**config.mk**
```make
export PLATFORM = ihp-sg13g2
export DESIGN_NAME = pipeline_hazard_controller
export DESIGN_NICKNAME = d
export VERILOG_FILES = /design/src/rtl/pipeline_hazard_controller.sv
export SDC_FILE = /design/constraint.sdc
export NUM_CORES = 1
export LEC_CHECK = 0
export BUFFER_PORTS_ARGS = -buffer_cell sg13g2_buf_4
export CAP_MARGIN = 20
export CORE_MARGIN = 20
export CORE_UTILIZATION = 54
export DETAILED_ROUTE_END_ITERATION = 7
export GPL_ROUTABILITY_DRIVEN = 1
export GPL_TIMING_DRIVEN = 0
export PLACE_DENSITY = 0.85
export SLEW_MARGIN = 10
export SYNTH_ARGS = -nofsm -noshare
export SYNTH_HDL_FRONTEND = slang
export SYNTH_SLANG_ARGS = --single-unit
```
**constraint.sdc**
```tcl
create_clock -name clk_i -period 2.5 [get_ports clk_i]
set_input_delay 0.75 -clock clk_i [delete_from_list [all_inputs] [get_ports clk_i]]
set_output_delay 0.75 -clock clk_i [all_outputs]
set_load 0.02 [all_outputs]
```
**src/rtl/pipeline_hazard_controller.sv**
```systemverilog
// Hazard sequencer for the 5-stage pipeline: load-use bubbles,
// branch squashing, data-memory freeze with timeout, event counters.
module pipeline_hazard_controller #(
  parameter int MEM_TIMEOUT = 15,
  parameter int WAIT_W      = 4,
  parameter int CNT_W       = 16
) (
  input  logic             clk_i,
  input  logic             rst_i,
  input  logic [4:0]       Id_Rs,
  input  logic [4:0]       Id_Rt,
  input  logic             Id_UsesRt,
  input  logic [4:0]       Ex_Rt,
  input  logic             Ex_MemRead,
  input  logic             Branch_Taken,
  input  logic             Mem_Req,
  input  logic             Mem_Ready,
  output logic             PC_Write,
  output logic             IfId_Write,
  output logic             IfId_Flush,
  output logic             IdEx_Write,
  output logic             IdEx_Flush,
  output logic             ExMem_Write,
  output logic             MemWb_Flush,
  output logic             Mem_Error,
  output logic             Wait_State,
  output logic [CNT_W-1:0] Stall_Cnt,
  output logic [CNT_W-1:0] Flush_Cnt
);

  localparam logic [0:0] RUN      = 1'b0;
  localparam logic [0:0] MEM_WAIT = 1'b1;

  logic [0:0]        state;
  logic [0:0]        stateNxt;
  logic [WAIT_W-1:0] waitCnt;
  logic [WAIT_W-1:0] waitNxt;
  logic              inWait;
  logic              loadUse;
  logic              missEntry;
  logic              waitHold;
  logic              timeout;

  assign inWait  = (state == MEM_WAIT);
  assign loadUse = Ex_MemRead && (Ex_Rt != 5'd0) &&
                   ((Ex_Rt == Id_Rs) ||
                    (Id_UsesRt && (Ex_Rt == Id_Rt)));
  assign missEntry = !inWait && Mem_Req && !Mem_Ready;
  assign timeout   = inWait && !Mem_Ready &&
                     (waitCnt == WAIT_W'(MEM_TIMEOUT));
  assign waitHold  = inWait && !Mem_Ready && !timeout;

  // Release and timeout cycles fall through to the RUN rules.
  always_comb begin
    PC_Write    = 1'b1;
    IfId_Write  = 1'b1;
    IfId_Flush  = 1'b0;
    IdEx_Write  = 1'b1;
    IdEx_Flush  = 1'b0;
    ExMem_Write = 1'b1;
    MemWb_Flush = 1'b0;
    Mem_Error   = 1'b0;
    Wait_State  = 1'b0;
    if (!rst_i) begin
      PC_Write    = 1'b0;
      IfId_Write  = 1'b0;
      IfId_Flush  = 1'b1;
      IdEx_Write  = 1'b0;
      IdEx_Flush  = 1'b1;
      ExMem_Write = 1'b0;
      MemWb_Flush = 1'b1;
    end else begin
      Wait_State = inWait;
      Mem_Error  = timeout;
      if (missEntry || waitHold) begin
        PC_Write    = 1'b0;
        IfId_Write  = 1'b0;
        IdEx_Write  = 1'b0;
        ExMem_Write = 1'b0;
        MemWb_Flush = 1'b1;
      end else if (Branch_Taken) begin
        IfId_Flush = 1'b1;
        IdEx_Flush = 1'b1;
      end else if (loadUse) begin
        PC_Write   = 1'b0;
        IfId_Write = 1'b0;
        IdEx_Flush = 1'b1;
      end
    end
  end

  always_comb begin
    stateNxt = state;
    waitNxt  = waitCnt;
    if (missEntry) begin
      stateNxt = MEM_WAIT;
      waitNxt  = WAIT_W'(1);
    end else if (waitHold) begin
      waitNxt = waitCnt + WAIT_W'(1);
    end else if (inWait) begin
      stateNxt = RUN;
      waitNxt  = '0;
    end
  end

  always_ff @(posedge clk_i) begin
    if (!rst_i) begin
      state     <= RUN;
      waitCnt   <= '0;
      Stall_Cnt <= '0;
      Flush_Cnt <= '0;
    end else begin
      state   <= stateNxt;
      waitCnt <= waitNxt;
      if (!PC_Write && (Stall_Cnt != '1))
        Stall_Cnt <= Stall_Cnt + CNT_W'(1);
      if (IfId_Flush && (Flush_Cnt != '1))
        Flush_Cnt <= Flush_Cnt + CNT_W'(1);
    end
  end

endmodule

```
# Word-level counts from Yosys, hierarchy flattened
# Cells that the tools add are included.
classes:
  n_reduce_logical: 20
  n_eq_ne: 6
  add_sub_neg: 3
  bitwise: 1
  mux: 22
op_table:
  columns: ["op", "count"]
  rows:
  - ["adder 16 x 1 -> 16 bit (second input constant)", 2]
  - ["inequality test 16 bit (second input constant)", 2]
  - ["two-way mux 1 bit", 20]
  - ["== test 5 bit", 2]
  - ["logical AND 1 bit", 10]
  - ["two-way mux 4 bit", 2]
  - ["nonzero test 5 bit", 1]
  - ["adder 4 x 1 -> 4 bit (second input constant)", 1]
  - ["== test 4 bit (second input constant)", 1]
  - ["logical NOT 1 bit", 4]
  - ["nonzero test 3 bit", 1]
  - ["logical OR 1 bit", 2]
  - ["inequality test 2 bit (second input constant)", 1]
  - ["nonzero test 2 bit", 1]
  - ["OR reduction 2 bit", 1]
  - ["inverter 1 bit", 1]
word_totals:
  in_bits: 22
  regBits: 37
  out_inout_bits: 41
  elab_cells: 57

# Longest topological paths before layout
# Gate-level depths: netlist of run 1.
depth:
  depth_word: 10
  mapped_depth: 10
  depth_no_buf: 8

# Worst setup path before layout of run 1
# No wires, ideal clock.
synth_path:
  kind: "in2out"
  start: "in Mem_Req"
  end: "out PC_Write"
  n_path_buf: 2
  setup_slack_ps: 82
  required_ps: 1750
  stages: 9
  arrival_time_ps: 1668
  cell_sequence: "nor2_1 > nor2_1 > nand2_1 > nand2_1 > inv_1 > o21ai_1 > buf_2 > inv_1 > buf_1"
synth_via:
  elab_chain_cells: 5
synth_rtl:
  columns: ["element", "line_no", "source"]
  rows:
  - ["start: declaration", "16", "input logic Mem_Req,"]
  - ["logical AND 1 bit (2 in a row)", "48", "assign missEntry = !inWait && Mem_Req && !Mem_Ready;"]
  - ["logical OR 1 bit", "75", "if (missEntry || waitHold) begin"]
  - ["two-way mux 1 bit (2 in a row)", null, null]
  - ["end: declaration", "18", "output logic PC_Write,"]
# No other way between the ends.

# Final worst setup path of run 1
layout_path:
  start: "in Ex_Rt[0]"
  end: "out PC_Write"
layout_via:
  elab_chain_cells: 8
  word_cells_on_any_way: 11
  classes_between: "2 x eq/ne; 4 x mux; 5 x reduce/logical"
layout_rtl:
  columns: ["element", "line_no", "source"]
  rows:
  - ["start: declaration", "13", "input logic [4:0] Ex_Rt,"]
  - ["== test 5 bit", "47", "(Id_UsesRt && (Ex_Rt == Id_Rt)));"]
  - ["logical AND 1 bit", "47", null]
  - ["logical OR 1 bit", "46", "((Ex_Rt == Id_Rs) ||"]
  - ["logical AND 1 bit *", "45", "assign loadUse = Ex_MemRead && (Ex_Rt != 5'd0) &&"]
  - ["two-way mux 1 bit *", "84", "end else if (loadUse) begin"]
  - ["two-way mux 1 bit *", "81", "end else if (Branch_Taken) begin"]
  - ["two-way mux 1 bit *", "75", null]
  - ["two-way mux 1 bit *", "64", "if (!rst_i) begin"]
# Mark *: on every way between the ends. The rest lies on a longest branch, timed or not.

==> out/results.tsv, run 1 <==
metric	value	unit
status	complete, no violations	
via count	2114	
most frequent cell after synthesis	dfrbpq_1	
combinational power share	10.4	%
row count	22	
top cell type by total area after synthesis	dfrbpq_1	
Rel. slew slack	87.5	%
cts bufs inserted	9	
Commonest cells post-synth	dfrbpq_1, nor2_1, inv_1, a21oi_1, nand3_1	
GRT overflow	0	
crit path time final	2.47	ns
# diodes	0	
placed insts	366	
Syn Area/Cell	15.7	sq um
yosys warns	1	
sequential fraction of the synthesis area	44.8	%
CP startpoint kind	primary input	
P_int	0.00101	W
final wirelength	8840	microns
CTS Buffer Depth	2	
largest net degree at the start of global routing	9	
sequential power share	67.0	%
clock sink total	37	
Sequential cell area	1810	sq um
library cells used by synthesis	31	
Die W	127	microns
Mapped Cells	258	
IO Pins	63	
port bufs	62	
worst skew pair latency	0.22	ns
Place WS	-0.300	ns
initial antenna violation count	0	
FF-to-FF End	Stall_Cnt[14]$_SDFFE_PN0P_	
peak supply drop	0.00326	V
crit path DAT	1.72	ns
crit path launch	Ex_Rt[0]	
CTS tree	built	
Tap Count	0	
Starting DRT DRC Count	110	
Synth top area share	44.8	%
net switching power	0.000213	W
Worst R2R Path Depth	13	
FILL cells	321	
mapped cell area	4040	sq um
Sw Ratio	17.5	%
Die Height	127	microns
Main synth FF type	dfrbpq_1	
crit-path max FO	3	
Setup crit end	PC_Write	
area occupied by multi-input gates	2000	sq um
f_max	0.406	GHz
synth top area cells	dfrbpq_1, mux2_1, nor2_1, a21oi_1, nand3_1	
RSZ-0062 raised after global routing	true	
Yosys reg bits	37	
Max H-tree Level	3	
R2R setup slack	0.67	ns
pins over their fanout limit	0	
die area	16000	sq um
Final Core Density	76.8	%
crit path kind	in -> out	
clk root buf	buf_4	
Area Overhead vs Synth	35.7	%
setup ws final	0.0340	ns
share of layout cells above drive strength 1	21.5	%
DRT Pass-1 Iters	4	
GR Util Metal2	23.1	%
global-route wire length before repair	13900	microns
fin cells	382	
Fin. Hold Viols	0	
worst-margin pin slew	0.313	ns
CP required	1.75	ns
clock network power share	22.6	%
Worst Clk Skew	0.00488	ns
Starting Density	56.6	%
total track usage	7.80	%
Hold Crit Class	reg -> reg	
DRC	0	
Setup Viol. Count Final	0	
Metal3 usage	9.89	%
Metal4 global-route usage	0	%
detailed placement HPWL	7200	microns
Reg2Reg Launch Point	inWait$_SDFFE_PN0P_	
antenna-violating nets left	0	
max-slew violation count	0	
Leakage Power	139	nW
vias in the first global route	2145	
MaxCap Viol Count	0	
GR peak layer	Metal2	
drt via density	5.53	
Worst setup EP type	output port	
Final nets	403	
WHS	0.309	ns
Power Density	222	nW/um^2
gpl congestion	0.501	
clock-pin slew on the worst setup and hold paths	0.04	ns
DR WL/cell	23.1	microns
Final period util	98.6	%
CORE AREA	7150	sq um
-- area by class of cell --
| class | instances | share of cell area (%) |
|---|---|---|
| Buffer | 12 | 2.41 |
| Clock buffer | 9 | 2.38 |
| Clock inverter | 3 | 0.298 |
| Inverter | 19 | 1.98 |
| Multi-Input combinational cell | 189 | 36.5 |
| Sequential cell | 37 | 33.0 |
| Tie cell | 37 | 4.89 |
| Timing Repair Buffer | 76 | 18.5 |
-- per-layer routing --
metal / vias up / part of all wire [%] / routed length [microns]
Metal4: 0 / 2.1 / 189
Metal3: 45 / 37 / 3260
Metal2: 933 / 61 / 5390
Metal1: 1136 / - / -
Metal5: - / 0 / 0
-- what timing repair did --
item / 4_1_cts / 5_1_grt
endpoints found under the setup margin: 3 / 3
setup buffers: 3 / 2
hold buffers: 0 / 0
resized for setup: 5 / 5
gates cloned: 0 / 0
pin swaps: 4 / 4
-- how the worst min path moves through the flow --
stage                               start                    endpoint  cells after the start
3_3_place_gp   Stall_Cnt[12]$_SDFFE_PN0P_  Stall_Cnt[12]$_SDFFE_PN0P_                      2
5_1_grt        Stall_Cnt[12]$_SDFFE_PN0P_  Stall_Cnt[12]$_SDFFE_PN0P_                      2
2_1_floorplan  Stall_Cnt[12]$_SDFFE_PN0P_  Stall_Cnt[12]$_SDFFE_PN0P_                      2
4_1_cts        Stall_Cnt[12]$_SDFFE_PN0P_  Stall_Cnt[12]$_SDFFE_PN0P_                      2
3_5_place_dp   Stall_Cnt[12]$_SDFFE_PN0P_  Stall_Cnt[12]$_SDFFE_PN0P_                      2
6_report       Stall_Cnt[12]$_SDFFE_PN0P_  Stall_Cnt[12]$_SDFFE_PN0P_                      2
-- through the flow --
stage / setup TNS [ns] / area, sq um / total power (W)
2_1_floorplan: 0 / 4310 / 0.000888
3_3_place_gp: -0.175 / 5210 / 0.000939
3_5_place_dp: -0.569 / 5280 / 0.000947
4_1_cts: -0.0215 / 5470 / 0.00122
5_1_grt: -0.00738 / 5490 / 0.00126
6_report: 0 / 5490 / 0.00122
-- flip-flops by register name, indices dropped and copies added (netlist names) --
| register | flops |
|---|---|
| Flush_Cnt | 16 |
| Stall_Cnt | 16 |
| waitCnt | 4 |
| inWait | 1 |
-- critical path: stages --
cell and delay (ns):
buf_4 0.07, xor2_1 0.11, nor4_2 0.16, a22oi_1 0.12, o21ai_1 0.18, buf_2 0.15
inv_4 0.04, buf_8 0.07, buf_8 0.07
-- power groups by stage --
stage,clock network [W],registers [W],logic (W)
final,0.000276,0.000817,0.000127
after global routing,0.000302,0.000817,0.000137
after CTS,0.000281,0.000817,0.000124
after detailed placement,0,0.000827,0.000119
after global placement,0,0.000827,0.000112
after floorplan,0,0.000829,0.0000583
-- placed cells by master, fill, tap and decap left out, drive strengths merged --
cell and instances:
a21o 8, a21oi 18, a221oi 1, a22oi 4
and2 14, and3 6, and4 7, buf 97
dfrbpq 37, inv 22, mux2 12, nand2 11
nand3 17, nand3b 1, nand4 10, nor2 28
nor2b 5, nor3 5, nor4 2, o21ai 15
or2 3, or3 6, or4 1, tiehi 37
xnor2 5, xor2 10
-- cells by family (layout without fill, tap and decap cells) --
group,Yosys count,in the layout,synth area share (%)
AOI/OAI and AO/OA,46,46,11.5
buffers and inverters,31,119,5.43
other,1,37,0.179
xor gates and xnor gates,15,15,5.38
and+or+nand+nor,116,116,27.3
muxes,12,12,5.38
DFF,37,37,44.8
Power figures use the tool's default switching activity.
==> run 2: changes to the inputs <==
--- a/config.mk
+++ b/config.mk
@@ -7,6 +7,7 @@
 export LEC_CHECK = 0
 export BUFFER_PORTS_ARGS = -buffer_cell sg13g2_buf_4
 export CAP_MARGIN = 20
+export CORE_ASPECT_RATIO = 0.75
 export CORE_MARGIN = 20
 export CORE_UTILIZATION = 54
 export DETAILED_ROUTE_END_ITERATION = 7
==> out/results.tsv, run 2 (synthesized netlist as in run 1, its figures left out) <==
metric	value	unit	change
Metal2 Wirelength	5280	microns	-2.2%
WL Metal4	396	microns	+110%
Design Area, Final	5740	sq um	+4.5%
CP required	1.75	ns	about the same
clk root buf	buf_4		
die area	16100	sq um	+0.45%
port bufs	62		unchanged
pins over their fanout limit	0		unchanged
via count	2267		+7.2%
Leakage Power	133	nW	-4.2%
DR WL/cell	23.6	microns	+1.8%
Worst setup EP type	output port		
crit-path max FO	4		+1
DRC	0		unchanged
Sequential cell area	1810	sq um	unchanged
Setup Viol. Count Final	2		+2
antenna-violating nets left	0		unchanged
Max H-tree Level	3		unchanged
Hold Crit Class	reg -> reg		
final wirelength	9450	microns	+6.9%
Rel. slew slack	87.1	%	-0.42 points
Worst R2R Path Depth	14		+1
hold path depth	2		unchanged
instance area after placement	5280	sq um	unchanged
largest net degree at the start of global routing	9		unchanged
RSZ-0062 raised after global routing	true		
hold path startpoint	Stall_Cnt[12]$_SDFFE_PN0P_		
Die W	140	microns	+11%
peak supply drop	0.00235	V	-28%
Worst Clk Skew	0.00742	ns	+0.00254 ns
# diodes	0		unchanged
Final nets	422		+4.7%
crit path launch	Ex_Rt[1]		
detailed placement HPWL	6910	microns	-4.0%
clock-pin slew on the worst setup and hold paths	0.04	ns	about the same
Final Core Density	80.4	%	+3.6 points
Stages on worst setup path	11		+2
area occupied by multi-input gates	2010	sq um	+0.36%
vias in the first global route	2265		+5.6%
commonest non-fill, non-tap cells in the layout	buf_4, dfrbpq_1, tiehi		
status	finished, violations left		
max-slew violation count	0		unchanged
global-route wire length before repair	14700	microns	+5.5%
GRT overflow	0		unchanged
crit path DAT	1.80	ns	+0.08 ns
failing checks	setup timing		
Worst Path Buf+Inv	7		+2
Final period util	102	%	+3.6 points
gpl congestion	0.505		+0.84%
worst skew pair latency	0.23	ns	about the same
MaxCap Viol Count	0		unchanged
Die Height	115	microns	-9.2%
cts bufs inserted	9		unchanged
WHS	0.319	ns	+0.00919 ns
CTS tree	built		
CTS Buffer Depth	2		unchanged
row count	19		-14%
worst-margin pin slew	0.323	ns	+0.0104 ns
slowest cell on the critical path	or4_1		
Tap Count	0		unchanged
Fin. Hold Viols	0		unchanged
DR WL Metal3	3770	microns	+16%
CP startpoint kind	primary input		
cell family with most CP delay	buffers and inverters		
clock sink total	37		unchanged
Critical Path Max Stage Delay	0.22	ns	+0.04 ns
largest registers	Flush_Cnt x16, Stall_Cnt x16, waitCnt x4		
crit path time final	2.55	ns	+0.0890 ns
f_max	0.391	GHz	-3.5%
FILL cells	284		-12%
setup ws final	-0.0550	ns	-0.0890 ns
share of layout cells above drive strength 1	21.2	%	-0.27 points
DRT Pass-1 Iters	4		unchanged
worst-path cell chain	buf_4 > or4_1 > o21ai_1 > or2_1 > buf_1 > o21ai_1 > buf_2 > buf_8 > inv_4 > buf_8 > buf_16		
commonest non-fill, non-tap cell in the layout	buf_4		
Starting Density	56.7	%	+0.072 points
initial antenna violation count	0		unchanged
Hold-fix buffers, CTS	0		unchanged
IO Pins	63		unchanged
Area Overhead vs Synth	41.8	%	
Reg2Reg Launch Point	inWait$_SDFFE_PN0P_		
Starting DRT DRC Count	139		+26%
Power Density	215	nW/um^2	-3.0%
total track usage	8.30	%	+0.50 points
drt via density	5.65		+2.2%
CORE AREA	7140	sq um	-0.13%
crit path kind	in -> out		
==> run 2: metal layers <==
| metal | share of wire [%] | up-vias | global-route usage, % |
|---|---|---|---|
| Metal3 | 40 | 74 | 11.9 |
| Metal4 | 4.2 | 2 | 0.613 |
| Metal2 | 56 | 1021 | 22.5 |
| Metal1 | - | 1170 | - |
| Metal5 | 0.14 | - | 0 |
==> run 2: tightest hold or removal path, cell delays in order, from the launching register on <==
cell and delay (ns):
dfrbpq_1 0.20, a21oi_1 0.05, nor3_1 0.04
==> run 2: area by class of cell <==
| class | instances | share of cell area [%] |
|---|---|---|
| Sequential cell | 37 | 31.6 |
| Inverter | 19 | 1.90 |
| Clock inverter | 3 | 0.285 |
| Timing Repair Buffer | 95 | 21.9 |
| Tie cell | 37 | 4.68 |
| Clock buffer | 9 | 2.28 |
| Buffer | 12 | 2.31 |
| Multi-Input combinational cell | 189 | 35.1 |
==> run 2: power by group <==
| group | switching, W | internal, W | total, W |
|---|---|---|---|
| Combinational | 0.0000726 | 0.0000737 | 0.000146 |
| Clock | 0.000136 | 0.000135 | 0.000271 |
| Sequential | 0.00000754 | 0.000811 | 0.000818 |
| Total | 0.000216 | 0.00102 | 0.00124 |
==> run 2: final timing paths <==
path	slack, ns	end
worst max-delay path	-0.05	PC_Write
worst min-delay path	0.32	Stall_Cnt[12]$_SDFFE_PN0P_
worst max register to register	0.53	Stall_Cnt[14]$_SDFFE_PN0P_
worst min register to register	0.32	Stall_Cnt[12]$_SDFFE_PN0P_
==> run 2: per-stage QoR <==
stage          total power, W  setup slack [ns]  cells  TNS [ns]
2_1_floorplan        0.000888            0.0820    294         0
3_3_place_gp         0.000939            -0.131    356    -0.201
4_1_cts               0.00122            0.0157    400         0
6_report              0.00124           -0.0550    401   -0.0732
3_5_place_dp         0.000946            -0.268    366    -0.503
5_1_grt               0.00127            -0.157    401    -0.300
==> run 2: timing repair <==
action	in CTS	in global routing
gates resized for setup	7	10
setup buffers	22	6
endpoints found under the setup margin	3	4
cloned	0	0
pin swaps	6	9
==> run 3: changes to the inputs <==
--- a/config.mk
+++ b/config.mk
@@ -5,13 +5,13 @@
 export SDC_FILE = /design/constraint.sdc
 export NUM_CORES = 1
 export LEC_CHECK = 0
+export ABC_AREA = 1
 export BUFFER_PORTS_ARGS = -buffer_cell sg13g2_buf_4
 export CAP_MARGIN = 20
 export CORE_ASPECT_RATIO = 0.75
 export CORE_MARGIN = 20
-export CORE_UTILIZATION = 54
+export CORE_UTILIZATION = 55
 export DETAILED_ROUTE_END_ITERATION = 7
-export GPL_ROUTABILITY_DRIVEN = 1
 export GPL_TIMING_DRIVEN = 0
 export PLACE_DENSITY = 0.85
 export SLEW_MARGIN = 10
==> out/results.tsv, run 3 <==
metric	value	unit	change
status	complete, no violations		
row count	19		unchanged
Design Area, Final	5580	sq um	-2.6%
TNS Setup	0	ns	+0.0732 ns
simple-gate share of the synthesized area	32.8	%	+5.5 points
library cells used by synthesis	27		-13%
Worst R2R Path Depth	13		-1
vias in the first global route	2226		-1.7%
CP startpoint kind	primary input		
combinational power share	13.1	%	+1.3 points
Hold-fix buffers, CTS	0		unchanged
worst hold endpoint	waitCnt[2]$_SDFFE_PP0P_		
max-slew violation count	0		unchanged
die area	16200	sq um	+0.80%
Synth top area share	43.5	%	-1.3 points
hold path startpoint	waitCnt[2]$_SDFFE_PP0P_		
R2R setup slack	0.23	ns	-0.30 ns
pins over their fanout limit	0		unchanged
crit-path max FO	6		+2
Die Height	115	microns	+0.38%
Rel. slew slack	88.6	%	+1.5 points
Final Core Density	77.5	%	-2.9 points
# diodes	0		unchanged
f_max	0.400	GHz	+2.2%
WL Metal4	309	microns	-22%
area occupied by multi-input gates	2040	sq um	+1.2%
clock-pin slew on the worst setup and hold paths	0.04	ns	about the same
Metal4 global-route usage	0.254	%	-0.36 points
MaxCap Viol Count	0		unchanged
Place WS	-0.166	ns	+0.102 ns
hold path depth	1		-1
Leakage Power	139	nW	+4.1%
mapped cell area	4170	sq um	+3.1%
Final Power	0.00128	W	+3.5%
final wirelength	9070	microns	-4.0%
worst skew pair latency	0.23	ns	about the same
yosys warns	1		unchanged
clk root buf	buf_4		
Final period util	100	%	-2.2 points
CTS Buffer Depth	2		unchanged
clock network power share	21.3	%	-0.6 points
P_int	0.00103	W	+1.5%
peak supply drop	0.00156	V	-34%
Metal3 usage	11.7	%	-0.18 points
FF-to-FF End	Flush_Cnt[5]$_SDFFE_PN0P_		
Setup Viol. Count Final	0		-2
XOR/XNOR Fraction of Synth Area	7.66	%	+2.3 points
main combinational cell family by area after synthesis	simple AND/OR/NAND/NOR gates		
Sw Ratio	19.1	%	+1.6 points
CTS tree	built		
antenna-violating nets left	0		unchanged
initial antenna violation count	0		unchanged
crit path time final	2.50	ns	-0.0551 ns
Final nets	440		+4.3%
sequential power share	65.5	%	-0.7 points
Power Density	229	nW/um^2	+6.3%
Area Overhead vs Synth	34.0	%	
setup ws final	0.000153	ns	+0.0551 ns
detailed placement HPWL	7640	microns	+11%
Metal2 Wirelength	5010	microns	-5.0%
Sequential cell area	1810	sq um	unchanged
Tap Count	0		unchanged
net switching power	0.000244	W	+13%
fraction of synthesized area in multiplexers	0	%	-5.4 points
DR WL Metal3	3740	microns	-0.72%
Fin. Hold Viols	0		unchanged
Starting Density	57.8	%	+1.2 points
Worst setup EP type	output port		
sequential fraction of the synthesis area	43.5	%	-1.3 points
Syn Area/Cell	14.0	sq um	-11%
DR WL/cell	21.6	microns	-8.1%
most frequent cell after synthesis	nand2_1		
FILL cells	318		+12%
share of layout cells above drive strength 1	27.4	%	+6.2 points
drt via density	5.36		-5.2%
RSZ-0062 raised after global routing	true		
Die W	141	microns	+0.42%
Yosys reg bits	37		unchanged
DRC	0		unchanged
top cell type by total area after synthesis	dfrbpq_1		
largest registers	Flush_Cnt x16, Stall_Cnt x16, waitCnt x4		
Reg2Reg Launch Point	Flush_Cnt[0]$_SDFFE_PN0P_		
total track usage	7.79	%	-0.51 points
Main synth FF type	dfrbpq_1		
instance area after placement	5400	sq um	+2.3%
worst-margin pin slew	0.285	ns	-0.0384 ns
CORE AREA	7200	sq um	+0.97%
GR peak layer	Metal2		
commonest non-fill, non-tap cell in the layout	buf_4		
CP required	1.75	ns	about the same
port bufs	62		unchanged
global-route wire length before repair	14100	microns	-3.8%
GR Util Metal2	20.2	%	-2.2 points
cts bufs inserted	9		unchanged
Mapped Cells	298		+16%
Compound-Gate Fraction of Synth Area	8.01	%	-3.5 points
crit path kind	in -> out		
via count	2245		-0.97%
DRT Pass-1 Iters	4		unchanged
clock sink total	37		unchanged
Max H-tree Level	3		unchanged
largest net degree at the start of global routing	9		unchanged
Starting DRT DRC Count	119		-14%
Hold Crit Class	reg -> reg		
Worst Clk Skew	0.00446	ns	-0.00296 ns
crit path DAT	1.75	ns	-0.05 ns
synth top area cells	dfrbpq_1, nand2_1, xnor2_1, nand3_1, a21oi_1		
commonest non-fill, non-tap cells in the layout	buf_4, nand2_1, dfrbpq_1, tiehi, inv_1		
Commonest cells post-synth	nand2_1, dfrbpq_1, inv_1, nor2_1, nand3_1		
IO Pins	63		unchanged
GRT overflow	0		unchanged
gpl congestion	0.497		-1.6%
run 3: metal layers:
metal | vias to the layer above | part of all wire (%)
Metal1 | 1190 | -
Metal2 | 992 | 55
Metal3 | 61 | 41
Metal4 | 2 | 3.4
Metal5 | - | 0.13
run 3: layout make-up:
type	count	area share (%)
Timing Repair Buffer	73	17.8
Clock buffer	9	2.34
Clock inverter	3	0.292
Buffer	11	2.14
Multi-Input combinational cell	214	36.5
Tie cell	37	4.81
Inverter	35	3.74
Sequential cell	37	32.5
run 3: through the flow:
stage / hold slack, ns / std cells
2_1_floorplan: 0.246 / 334
3_3_place_gp: 0.259 / 396
3_5_place_dp: 0.266 / 406
4_1_cts: 0.277 / 418
5_1_grt: 0.301 / 419
6_report: 0.271 / 419
run 3: cells by family (layout without fill, tap and decap cells):
group / after synthesis / in the layout
and+or+nand+nor: 156 / 156
DFF: 37 / 37
xor gates and xnor gates: 22 / 22
buffers and inverters: 46 / 131
AOI/OAI and AO/OA: 36 / 36
other: 1 / 37
run 3: critical path, stage by stage:
cell and delay [ns]:
buf_4 0.06, inv_1 0.05, nor2_1 0.04, nor4_1 0.16
nand4_1 0.12, o21ai_1 0.08, nand3_1 0.14, nand2_1 0.09
inv_2 0.08, buf_1 0.08, buf_4 0.08
run 3: worst max path at each step:
stage	depth (start not counted)	start	to
2_1_floorplan	9	Mem_Ready	PC_Write
3_3_place_gp	9	Mem_Ready	IfId_Flush
3_5_place_dp	10	rst_i	PC_Write
4_1_cts	10	rst_i	PC_Write
5_1_grt	11	Ex_Rt[2]	PC_Write
6_report	11	Ex_Rt[2]	PC_Write
run 3: what timing repair did:
item                       CTS  global route
pin swaps                    0             2
setup endpoints to repair    4             4
resized for setup            6             3
setup buffers                0             1
run 3: power by group through the flow:
stage / logic, W / registers [W] / clock network, W
after global routing: 0.000183 / 0.000839 / 0.000300
final: 0.000168 / 0.000838 / 0.000273
after global placement: 0.000156 / 0.000847 / 0
after floorplan: 0.0000820 / 0.000854 / 0
after CTS: 0.000167 / 0.000838 / 0.000281
after detailed placement: 0.000165 / 0.000848 / 0
